`src/rtl/exp5_mostra_sequencia_if.sv`:
```
// Control/memory bus of the sequence presenter: iniciar/pronto handshake plus memory address/data.
// The slave modport is the presenter; the master modport is the control unit and memory side.
interface exp5_mostra_sequencia_if #(
  parameter int DATA_W = 4,
  parameter int ADDR_W = 4
);
  logic              iniciar;
  logic [ADDR_W-1:0] limite;
  logic              pronto;
  logic              mostrando;
  logic [ADDR_W-1:0] endereco;
  logic [DATA_W-1:0] dado_mem;

  modport master (
    output iniciar, limite, dado_mem,
    input  pronto, mostrando, endereco
  );

  modport slave (
    input  iniciar, limite, dado_mem,
    output pronto, mostrando, endereco
  );
endinterface

```
`src/rtl/exp5_mostra_sequencia.sv`:
```
// Memory-game presenter: lights stored positions 0..limite on the LEDs, then pulses pronto.
// Optional macro MOSTRA_PULAR_EN adds input pular, which skips straight to the end of the show.
module exp5_mostra_sequencia #(
  parameter int DATA_W     = 4,
  parameter int ADDR_W     = 4,
  parameter int ON_CYCLES  = 500,
  parameter int OFF_CYCLES = 250
) (
  input  logic                    clock,
  input  logic                    reset,
`ifdef MOSTRA_PULAR_EN
  input  logic                    pular,
`endif
  exp5_mostra_sequencia_if.slave  bus,
  output logic [DATA_W-1:0]       leds,
  output logic [3:0]              db_estado
);

  localparam int T_MAX   = (ON_CYCLES > OFF_CYCLES) ? ON_CYCLES : OFF_CYCLES;
  localparam int TIMER_W = $clog2(T_MAX + 1);
  localparam logic [TIMER_W-1:0] ON_LAST  = TIMER_W'(ON_CYCLES - 1);
  localparam logic [TIMER_W-1:0] OFF_LAST = TIMER_W'(OFF_CYCLES - 1);

  typedef enum logic [3:0] {
    INICIAL = 4'd0,
    PREPARA = 4'd1,
    ACENDE  = 4'd2,
    APAGA   = 4'd3,
    PROXIMO = 4'd4,
    FIM     = 4'd5
  } state_t;

  state_t              state;
  logic [TIMER_W-1:0]  timer;
  logic [ADDR_W-1:0]   endereco;
  logic [ADDR_W-1:0]   limite_reg;
  logic                skip;

`ifdef MOSTRA_PULAR_EN
  assign skip = pular;
`else
  assign skip = 1'b0;
`endif

  // NOTE: sequential state uses non-blocking assignments so every register updates from pre-edge values.
  always_ff @(posedge clock) begin
    if (reset) begin
      state      <= INICIAL;
      endereco   <= '0;
      timer      <= '0;
      limite_reg <= '0;
    end else if (skip && (state inside {ACENDE, APAGA, PROXIMO})) begin
      // Abort keeps endereco on the position being shown when the skip arrived.
      state <= FIM;
      timer <= '0;
    end else begin
      case (state)
        INICIAL: if (bus.iniciar) state <= PREPARA;
        PREPARA: begin
          endereco   <= '0;
          timer      <= '0;
          limite_reg <= bus.limite;
          state      <= ACENDE;
        end
        ACENDE: begin
          if (timer == ON_LAST) begin
            timer <= '0;
            state <= APAGA;
          end else begin
            timer <= timer + TIMER_W'(1);
          end
        end
        APAGA: begin
          if (timer == OFF_LAST) begin
            timer <= '0;
            state <= (endereco == limite_reg) ? FIM : PROXIMO;
          end else begin
            timer <= timer + TIMER_W'(1);
          end
        end
        PROXIMO: begin
          endereco <= endereco + ADDR_W'(1);
          state    <= ACENDE;
        end
        FIM:     state <= INICIAL;
        default: state <= INICIAL;
      endcase
    end
  end

  assign bus.endereco  = endereco;
  assign bus.pronto    = (state == FIM);
  assign bus.mostrando = (state inside {PREPARA, ACENDE, APAGA, PROXIMO});
  assign leds          = (state == ACENDE) ? bus.dado_mem : '0;
  assign db_estado     = state;

endmodule

```
`src/flat_wrapper.sv`:
```
// flat-port wrapper written by rule: the top's interface ports become plain ports
module exp5_mostra_sequencia_flat 
#(
  parameter int DATA_W     = 4,
  parameter int ADDR_W     = 4,
  parameter int ON_CYCLES  = 500,
  parameter int OFF_CYCLES = 250
)
  (clock, reset, leds, db_estado, bus_iniciar, bus_limite, bus_dado_mem, bus_pronto, bus_mostrando, bus_endereco);
  exp5_mostra_sequencia_if #(.DATA_W(DATA_W), .ADDR_W(ADDR_W)) bus_i ();
  input  logic clock;
  input  logic reset;
  output logic [DATA_W-1:0] leds;
  output logic [3:0] db_estado;
  input wire logic [$bits(bus_i.iniciar)-1:0] bus_iniciar;
  input wire logic [$bits(bus_i.limite)-1:0] bus_limite;
  input wire logic [$bits(bus_i.dado_mem)-1:0] bus_dado_mem;
  output wire logic [$bits(bus_i.pronto)-1:0] bus_pronto;
  output wire logic [$bits(bus_i.mostrando)-1:0] bus_mostrando;
  output wire logic [$bits(bus_i.endereco)-1:0] bus_endereco;
  assign bus_i.iniciar = bus_iniciar;
  assign bus_i.limite = bus_limite;
  assign bus_i.dado_mem = bus_dado_mem;
  assign bus_pronto = bus_i.pronto;
  assign bus_mostrando = bus_i.mostrando;
  assign bus_endereco = bus_i.endereco;
  exp5_mostra_sequencia #(.DATA_W(DATA_W), .ADDR_W(ADDR_W), .ON_CYCLES(ON_CYCLES), .OFF_CYCLES(OFF_CYCLES)) u_core (.clock(clock), .reset(reset), .bus(bus_i), .leds(leds), .db_estado(db_estado));
endmodule
```
`config.mk`:
```
export PLATFORM = ihp-sg13g2
export DESIGN_NAME = exp5_mostra_sequencia_flat
export DESIGN_NICKNAME = d
export VERILOG_FILES = /design/src/rtl/exp5_mostra_sequencia_if.sv /design/src/rtl/exp5_mostra_sequencia.sv /design/src/flat_wrapper.sv
export SDC_FILE = /design/constraint.sdc
export NUM_CORES = 1
export LEC_CHECK = 0
export BUFFER_PORTS_ARGS = -buffer_cell sg13g2_buf_2
export CAP_MARGIN = 25
export CORE_MARGIN = 20
export CORE_UTILIZATION = 35
export DETAILED_ROUTE_END_ITERATION = 10
export RECOVER_POWER = 100
export SLEW_MARGIN = 20
export SYNTH_ARGS = -nofsm -noshare
export SYNTH_HDL_FRONTEND = slang
export SYNTH_SLANG_ARGS = --single-unit
```
`constraint.sdc`:
```
create_clock -name clock -period 1.4 [get_ports clock]
set_input_delay 0.21 -clock clock [delete_from_list [all_inputs] [get_ports clock]]
set_output_delay 0.21 -clock clock [all_outputs]
set_load 0.01 [all_outputs]
```
==> out/results.ini, run 1 <==
[place]
place.gp.congestion = 0.4886
placed_area_mm2 = 0.002453
dp_slack_ns = 0.2294
hpwl_mm = 3.046
portBuffers = 23

[timing]
skew_ns = 0.002748
maxSlewViolCount = 0
fanout_violations = 0
final_hold_viol_count = 0
max_freq_mhz = 827.5
timing.slew.headroom_pct = 89.23
period_needed_ns = 1.208
hold_ws_ns = 0.1947
min_period_over_period_pct = 86.31
finalSetupViolCount = 0
tightest_slew_ns = 0.2700
rsz0062_at_grt = no
setup_ws_ns = 0.1916
fin_setup_tns_ns = 0

[power_and_ir_drop]
p_leak_uw = 0.1946
powerDensity_mw_per_mm2 = 568.8
irDropWorstVdd_mv = 9.636
p_sw_uw = 330.9
switching_share_pct = 23.25
p_int_uw = 1092
clock_power_share_pct = 17.3
power_frac_seq_pct = 60.9
p_comb_share_pct = 21.8

[layout]
areaGrowthSynthToFinish_pct = 18.67
drive_gt1_share_pct = 9.140
fin_nets = 199
design_area_mm2 = 0.002502
largest_register_ffs = 9
final_util_pct = 45.08
diodes = 0

[synth]
synth.ff_latch_count = 20
synth_flop_cell = dfrbpq_1
synth_cell_type_count = 28
synth_top_area_share_pct = 46.47
syn_avg_cell_area_um2 = 15.39
syn_inst = 137
yosysMostFrequentCell = dfrbpq_1
synth_top_cell_by_area = dfrbpq_1
synthTopCellsByArea = dfrbpq_1 46%, xor2_1 6.2%, nand2_1 5.9%, a21oi_1 4.7%, and2_1 4.7%
syn_area_mm2 = 0.002108
yosysWarnings = 1
ys_top_cells_by_count = 20 x dfrbpq_1, 17 x nand2_1, 13 x nor2_1
synth_seq_area_share_pct = 46.47

[clocking]
h-tree-depth = 2
cts_root_buffer = buf_4
clkTransAtPathRegs_ns = 0.04
post_cts_resized = 0
cts_inserted_buffers = 5
clk_latency_ns = 0.18
cts_setup_buffers = 0
cts_hold_buf = 0
cts_tree = built
clockBufferDepth = 2
clock-sinks = 20

[worst_setup_path]
path_class = reg2reg
critPathSlowestCell = a22oi_1
crit_fanout = 5
path_cells = and3_1 > nand4_1 > a22oi_1 > a21o_1 > a21oi_1
crit_buf_inv = 0
critPathTopFamily = compound AO/OA/AOI/OAI gates
required_ns = 1.46
worstSetupStartpointType = register
cp-end-kind = register
arrival_ns = 1.27
critPathMaxStageDelay_ns = 0.26

[floorplanning]
rows = 19
start_util_pct = 37.99
die_x_um = 117.6
n_tap_cell = 0
die_h_um = 117.6
core_mm2 = 0.005550
io_pins = 25
die-area_mm2 = 0.01383

[run_status]
status = finished, final reports clean

[global_routing]
grt_pass1_vias = 1014
grt_pass1_wl_mm = 5.997
grt_overflow = 0
antenna_found_initial = 0
grt_max_degree = 9
grtUsageTotal_pct = 3.905

[worst_hold_path]
min_path_type = in2reg

[drt]
via_count = 983
avgViaCountPerCell = 5.285
routedWlPerCell_um = 20.15
drtPass1Iterations = 4
drtIter0Drc = 34
drc = 0
routed_wl_mm = 3.747
ant_nets = 0

[job]
drv_cap = 0

-- through the flow --
step / total power (µW) / std cells
final: 1423 / 186
after global routing: 1494 / 186
after floorplan: 1089 / 156
after CTS: 1449 / 186
after global placement: 1193 / 181
after detailed placement: 1199 / 181
-- logic make-up after synthesis --
group	after synthesis	share of synthesized area, %
buffers and inverters	8	3.098
AND/OR/NAND/NOR	72	29.78
XOR/XNOR	13	8.951
AO/OA/AOI/OAI	21	10.15
other	2	0.6885
flip-flops	20	46.47
multiplexers	1	0.8606
-- worst reg2reg max path, stage delays in order (launching register included) --
cell and delay, ns:
dfrbpq_1 0.21, and3_1 0.19, nand4_1 0.20, a22oi_1 0.26
a21o_1 0.17, a21oi_1 0.06
-- placed cells by master, fill, tap and decap left out --
| cell | netlist | layout |
|---|---|---|
| dfrbpq_1 | 20 | 20 |
| nor2_1 | 13 | 13 |
| inv_1 | 5 | 5 |
| nor2b_1 | 8 | 8 |
| nor4_2 | 1 | 1 |
| a21oi_1 | 11 | 11 |
| tielo | 1 | 1 |
| mux2_1 | 1 | 1 |
| tiehi | 1 | 20 |
| or2_1 | 5 | 5 |
| nor4_1 | 1 | 1 |
| a21o_1 | 2 | 2 |
| xnor2_1 | 4 | 4 |
| nand2_1 | 17 | 17 |
| a221oi_1 | 2 | 2 |
| buf_4 | 0 | 5 |
| or2_2 | 1 | 1 |
| buf_2 | 0 | 10 |
| and2_1 | 11 | 11 |
| nand4_1 | 3 | 3 |
| a22oi_1 | 3 | 3 |
| o21ai_1 | 3 | 3 |
| nand3b_1 | 1 | 1 |
| nand2b_1 | 1 | 1 |
| buf_1 | 2 | 18 |
| nand3_1 | 6 | 6 |
| and3_1 | 0 | 1 |
| nor3_1 | 3 | 3 |
| xor2_1 | 9 | 9 |
-- final timing paths --
kind	depth (start not counted)	endpoint	slack (ns)	startpoint
min reg2reg	2	u_core.limite_reg[2]$_SDFFE_PP0P_	0.31	u_core.limite_reg[2]$_SDFFE_PP0P_
min	3	u_core.limite_reg[2]$_SDFFE_PP0P_	0.19	bus_limite[2]
max reg2reg	5	u_core.db_estado[0]$_SDFFE_PP0P_	0.19	u_core.timer[5]$_SDFFE_PP0P_
max	5	u_core.db_estado[0]$_SDFFE_PP0P_	0.19	u_core.timer[5]$_SDFFE_PP0P_
-- power by group through the flow --
| stage | Clock [µW] | Combinational, µW | Sequential [µW] |
|---|---|---|---|
| 2_1_floorplan | 0 | 212 | 877 |
| 3_3_place_gp | 0 | 320 | 873 |
| 3_5_place_dp | 0 | 322 | 876 |
| 4_1_cts | 258 | 325 | 867 |
| 5_1_grt | 274 | 349 | 872 |
| 6_report | 246 | 310 | 867 |
-- cell type report --
cell class	instances	area [µm²]
fill	360	3048
multi-input combinational	107	1049
sequential	20	979.8
timing repair buffer	28	221.4
tie	21	152.4
clock buffer	5	72.58
inverter	5	27.22
-- routing by layer --
layer   track usage, %  routed length, µm
Metal5               0                  0
Metal4               0                 21
Metal3           5.902               1480
Metal2           10.27               2246
Note: power is estimated with default switching activity, not from simulation.
==> run 2: changes to the inputs <==
--- a/config.mk
+++ b/config.mk
@@ -7,10 +7,12 @@
 export LEC_CHECK = 0
 export BUFFER_PORTS_ARGS = -buffer_cell sg13g2_buf_2
 export CAP_MARGIN = 25
-export CORE_MARGIN = 20
-export CORE_UTILIZATION = 35
+export CORE_AREA = 20 20 83 86
 export DETAILED_ROUTE_END_ITERATION = 10
+export DIE_AREA = 0 0 103 106
+export PLACE_DENSITY = 0.79
 export RECOVER_POWER = 100
+export SETUP_SLACK_MARGIN = 0.4
 export SLEW_MARGIN = 20
 export SYNTH_ARGS = -nofsm -noshare
 export SYNTH_HDL_FRONTEND = slang
==> run 2 against run 1 <==
  * Clock power fell by 9.3%
  * Flip-flop and latch count did not move
  * Worst hold slack got worse by 0.058 ns
  * Utilization rose by 32 points
  * Non-clock buffer count rose by 40
  * Critical path type unchanged
  * Via count rose by 28%
  * Largest power group unchanged
  * Clock-buffer cell count rose by 3
  * Register-to-register slack barely moved
  * Routed wire length rose by 32%
  * Setup slack got worse by 0.0098 ns
==> out/results.ini, run 2 (synthesized netlist as in run 1, its figures left out) <==
[run_status]
status = finished, final reports clean

[power_and_ir_drop]
p_leak_uw = 0.06837  ; -65%
powerDensity_mw_per_mm2 = 537.8  ; -5.4%
irDropWorstVdd_mv = 4.524  ; -53%

[drt]
avgViaCountPerCell = 5.476  ; +3.6%
routed_wl_mm = 4.949  ; +32%
drtIter0Drc = 104  ; +210%
via_count = 1254  ; +28%
drtPass1Iterations = 4  ; unchanged
ant_nets = 0  ; unchanged
routedWlPerCell_um = 21.61  ; +7.3%
drc = 0  ; unchanged

[timing]
max_freq_mhz = 820.9  ; -0.81%
skew_ns = 0.004859  ; +0.002111 ns
finalSetupViolCount = 0  ; unchanged
maxSlewViolCount = 0  ; unchanged
tightest_slew_ns = 0.2297  ; -0.04029 ns
fin_setup_tns_ns = 0  ; unchanged
final_hold_viol_count = 0  ; unchanged
setup_ws_ns = 0.1818  ; -0.009822 ns
period_needed_ns = 1.218  ; +0.009822 ns
timing.slew.headroom_pct = 90.84  ; +1.6 points
min_period_over_period_pct = 87.02  ; +0.70 points
fanout_violations = 0  ; unchanged
rsz0062_at_grt = yes

[worst_setup_path]
worstSetupStartpointType = register
required_ns = 1.48  ; +0.02 ns
path_class = reg2reg
cp-end-kind = register
r2r_cells = 8  ; +3
arrival_ns = 1.30  ; +0.03 ns
critPathSlowestCell = dfrbpq_1
crit_top_cell = buf_1
critPathTopFamily = simple AND/OR/NAND/NOR gates
crit_fanout = 5  ; unchanged
critPathMaxStageDelay_ns = 0.22  ; -0.04 ns
path_cells = buf_1 > nor2b_1 > and2_2 > a22oi_1 > buf_1 > buf_1 > or2_2 > a21oi_2
crit_buf_inv = 3  ; +3
cp.depth = 8  ; +3

[place]
place.gp.congestion = 0.4934  ; +0.98%
portBuffers = 23  ; unchanged
dp_slack_ns = 0.2437  ; +0.01430 ns
hpwl_mm = 3.096  ; +1.6%

[worst_hold_path]
hold_depth = 2  ; -1
min_path_type = in2reg

[layout]
layout_commonest_cell = buf_1
layout_common_cells = 51 x buf_1, 22 x buf_2, 20 x tiehi
diodes = 0  ; unchanged
drive_gt1_share_pct = 17.90  ; +8.8 points
final_util_pct = 76.78  ; +32 points
areaGrowthSynthToFinish_pct = 37.44
largest_register_ffs = 9  ; unchanged
fin_nets = 239  ; +20%

[clocking]
clockBufferDepth = 2  ; unchanged
h-tree-depth = 2  ; unchanged
cts_inserted_buffers = 5  ; unchanged
clk_latency_ns = 0.20  ; +0.02 ns
clock-sinks = 20  ; unchanged
cts_tree = built
clkTransAtPathRegs_ns = 0.06  ; +0.02 ns
cts_hold_buf = 0  ; unchanged
cts_root_buffer = buf_2

[job]
drv_cap = 0  ; unchanged

[global_routing]
metal4_usage_pct = 0  ; unchanged
antenna_found_initial = 0  ; unchanged
grt_pass1_vias = 1169  ; +15%
grt_overflow = 0  ; unchanged
grt_pass1_wl_mm = 7.120  ; +19%
grt_use_metal2_pct = 19.45  ; +9.2 points
grtUsageTotal_pct = 6.233  ; +2.3 points
busiest_layer = Metal2
grt_max_degree = 9  ; unchanged
metal3_usage_pct = 7.373  ; +1.5 points

[floorplanning]
start_util_pct = 55.87  ; +18 points
n_tap_cell = 0  ; unchanged
die_h_um = 106  ; -9.9%
rows = 16  ; -3
io_pins = 25  ; unchanged
die_x_um = 103  ; -12%
core_mm2 = 0.003774  ; -32%
die-area_mm2 = 0.01092  ; -21%

==> run 2: changes by cell type in the layout (fill, tap and decap cells not counted), moves of 2 or more <==
| cell | previous run | this run |
|---|---|---|
| buf_1 | 18 | 51 |
| buf_2 | 10 | 22 |
| buf_4 | 5 | 0 |
| buf_8 | 0 | 3 |
| dfrbpq_1 | 20 | 14 |
| dfrbpq_2 | 0 | 6 |
| nor2_1 | 13 | 11 |
| nor2_2 | 0 | 2 |
| nor2b_1 | 8 | 5 |
| nor2b_2 | 0 | 3 |
==> run 2: layout make-up <==
class                   instances  area [µm²]
inverters                       5       39.92
multi-input cells             107        1074
tie cells                      21       152.4
clock buffers                   8       67.13
repair buffers                 68       573.4
fillers                       180       876.4
flip-flops and latches         20       990.7
==> run 2: worst paths after layout <==
check / slack (ns) / to / startpoint
setup / recovery: 0.18 / u_core.timer[7]$_SDFFE_PP0P_ / u_core.db_estado[0]$_SDFFE_PP0P_
hold / removal: 0.14 / u_core.timer[7]$_SDFFE_PP0P_ / reset
setup reg to reg: 0.18 / u_core.timer[7]$_SDFFE_PP0P_ / u_core.db_estado[0]$_SDFFE_PP0P_
hold reg to reg: 0.32 / u_core.limite_reg[0]$_SDFFE_PP0P_ / u_core.limite_reg[0]$_SDFFE_PP0P_
==> run 2: what timing repair did <==
action                     4_1_cts  5_1_grt
hold endpoints to repair         0        0
pin swaps                       18       19
resized for setup               15       19
setup buffers                   31        9
setup endpoints to repair       17       21
cloned                           0        0
==> run 2: power breakdown <==
part,internal [µW],switching [µW]
Clock,94.9,129
Combinational,220,257
Sequential,832,25.6
==> run 2: worst reg2reg max path, stage by stage (launching register included) <==
cell	delay (ns)
dfrbpq_1	0.22
buf_1	0.09
nor2b_1	0.14
and2_2	0.15
a22oi_1	0.08
buf_1	0.13
buf_1	0.09
or2_2	0.13
a21oi_2	0.06
==> run 2: routing by layer <==
layer	wire, µm	share of wire, %
Metal5	17	0.34
Metal4	309	6.2
Metal3	1667	34
Metal2	2954	60
==> run 2: stage by stage <==
| stage | hold WS, ns | std cells | instance area (µm²) | power (µW) |
|---|---|---|---|---|
| after detailed placement | 0.3013 | 181 | 2464 | 1208 |
| after floorplan | 0.2657 | 156 | 2257 | 1099 |
| after CTS | 0.1267 | 220 | 2829 | 1508 |
| after global placement | 0.2958 | 181 | 2464 | 1200 |
| after global routing | 0.1003 | 229 | 2898 | 1636 |
| final | 0.1368 | 229 | 2898 | 1558 |
==> run 3: changes to the inputs <==
==> constraint.sdc (replaced) <==
create_clock -name clock -period 1.25 [get_ports clock]
set_input_delay 0.1875 -clock clock [delete_from_list [all_inputs] [get_ports clock]]
set_output_delay 0.1875 -clock clock [all_outputs]
set_load 0.01 [all_outputs]
==> run 3 against run 2 <==
  * Clock power rose by 2%
  * Critical path depth fell by 2
  * Combinational power rose by 10%
  * Sequential share of layout area rose by 0.39 points
  * Largest power group unchanged
==> out/results.ini, run 3 (synthesized netlist as in run 1, its figures left out) <==
[run_status]
status = finished, final reports clean

[worst_hold_path]
hold_depth = 2  ; unchanged
hold_start = reset
min_path_type = in2reg
hold_path_end = u_core.bus.endereco[3]$_SDFFE_PP0P_

[floorplanning]
n_tap_cell = 0  ; unchanged
die_x_um = 103  ; unchanged
core_mm2 = 0.003774  ; unchanged
die_h_um = 106  ; unchanged
start_util_pct = 55.87  ; unchanged
die-area_mm2 = 0.01092  ; unchanged
rows = 16  ; unchanged
io_pins = 25  ; unchanged

[drt]
routed_wl_mm = 4.790  ; -3.2%
via_count = 1228  ; -2.1%
routedWlPerCell_um = 21.48  ; -0.61%
drtPass1Iterations = 4  ; unchanged
avgViaCountPerCell = 5.507  ; +0.56%
drc = 0  ; unchanged
ant_nets = 0  ; unchanged
drtIter0Drc = 73  ; -30%

[layout]
diodes = 0  ; unchanged
layout_commonest_cell = buf_1
drive_gt1_share_pct = 22.87  ; +5.0 points
layout_common_cells = 43 x buf_1, 24 x buf_2, 20 x tiehi
fin_nets = 235  ; -1.7%
largest_register_ffs = 9  ; unchanged
areaGrowthSynthToFinish_pct = 36.40

[timing]
finalSetupViolCount = 0  ; unchanged
hold_ws_ns = 0.1478  ; +0.01095 ns
maxSlewViolCount = 0  ; unchanged
fanout_violations = 0  ; unchanged
final_hold_viol_count = 0  ; unchanged
min_period_over_period_pct = 90.72  ; +3.7 points
skew_ns = 0.009111  ; +0.004251 ns
rsz0062_at_grt = yes
max_freq_mhz = 881.9  ; +7.4%
timing.slew.headroom_pct = 92.97  ; +2.1 points
fin_setup_tns_ns = 0  ; unchanged
tightest_slew_ns = 0.1763  ; -0.05339 ns
period_needed_ns = 1.134  ; -0.08427 ns

[global_routing]
antenna_found_initial = 0  ; unchanged
grt_pass1_vias = 1181  ; +1.0%
grt_overflow = 0  ; unchanged
grt_pass1_wl_mm = 7.423  ; +4.3%
grt_max_degree = 9  ; unchanged
grtUsageTotal_pct = 6.406  ; +0.17 points

[job]
drv_cap = 0  ; unchanged

[worst_setup_path]
crit_fanout = 6  ; +1
rrSetupSlack_ns = 0.12  ; -0.07 ns
worstSetupStartpointType = register
cp-end-kind = register
required_ns = 1.28  ; -0.20 ns
rr_startpoint = u_core.db_estado[1]$_SDFFE_PP0P_
r2r_cells = 6  ; -2
path_class = reg2reg
r2r-end = u_core.db_estado[1]$_SDFFE_PP0P_
arrival_ns = 1.17  ; -0.13 ns

[clocking]
cts_inserted_buffers = 5  ; unchanged
cts_hold_buf = 0  ; unchanged
h-tree-depth = 2  ; unchanged
clockBufferDepth = 2  ; unchanged
cts_tree = built
cts_root_buffer = buf_2
clk_latency_ns = 0.20  ; about the same
clkTransAtPathRegs_ns = 0.06  ; about the same
clock-sinks = 20  ; unchanged

[power_and_ir_drop]
powerDensity_mw_per_mm2 = 596.6  ; +11%
p_leak_uw = 0.07269  ; +6.3%
irDropWorstVdd_mv = 5.548  ; +23%

[place]
hpwl_mm = 3.152  ; +1.8%
place.gp.congestion = 0.5571  ; +13%
portBuffers = 23  ; unchanged

==> run 3: repair_timing <==
item | in CTS | in global routing
pin swaps | 26 | 16
resized for setup | 27 | 11
endpoints found under the setup margin | 26 | 28
setup buffers | 28 | 7
==> run 3: final cells by class <==
class | count | area (µm²)
flip-flops and latches | 20 | 994.3
clock buffers | 6 | 52.62
multi-input cells | 107 | 1089
repair buffers | 64 | 547.9
inverters | 5 | 39.92
tie cells | 21 | 152.4
fillers | 169 | 898.1
==> run 3: how the worst max path moves through the flow <==
stage                                           startpoint                               end  slack [ns]  cells past startpoint
after floorplan               u_core.timer[4]$_SDFFE_PP0P_  u_core.db_estado[0]$_SDFFE_PP0P_        0.28                      5
after global placement    u_core.db_estado[2]$_SDFFE_PP0P_      u_core.timer[7]$_SDFFE_PP0P_        0.20                      5
after detailed placement      u_core.timer[0]$_SDFFE_PP0P_      u_core.timer[7]$_SDFFE_PP0P_        0.14                      5
after CTS                     u_core.timer[6]$_SDFFE_PP0P_  u_core.db_estado[0]$_SDFFE_PP0P_        0.23                      6
after global routing      u_core.db_estado[1]$_SDFFE_PP0P_  u_core.db_estado[1]$_SDFFE_PP0P_        0.05                      6
final                     u_core.db_estado[1]$_SDFFE_PP0P_  u_core.db_estado[1]$_SDFFE_PP0P_        0.12                      6
==> run 3: metal layers <==
layer	up-vias	routed length, µm	share of wire (%)	global-route usage, %
Metal5	-	0	0	0
Metal4	0	388	8.1	0.4138
Metal3	63	2020	42	8.953
Metal2	537	2381	50	17.66
Metal1	628	-	-	-
==> run 3: where the power goes <==
part           switching (µW)  internal, µW  total (µW)
sequential               30.3           933         964
clock                     139          88.6         228
combinational             279           245         525
==> run 3: worst max-delay path, cell delays in order, from the launching register on <==
cell and delay, ns:
dfrbpq_1 0.23, buf_1 0.15, and2_2 0.16, buf_2 0.09, a22oi_1 0.06, buf_2 0.11, a221oi_1 0.18
==> run 3: stage by stage <==
| stage | instances | utilization (%) | instance area [µm²] | worst slack [ns] | total power (µW) |
|---|---|---|---|---|---|
| global placement | 182 | 65.82 | 2484 | 0.1976 | 1348 |
| floorplan | 156 | - | 2270 | 0.2815 | 1237 |
| global route | 223 | 76.20 | 2876 | 0.05289 | 1790 |
| CTS | 216 | 75.14 | 2836 | 0.2291 | 1700 |
| finish | 223 | 76.20 | 2876 | 0.1160 | 1716 |
| detailed placement | 182 | 65.82 | 2484 | 0.1404 | 1361 |
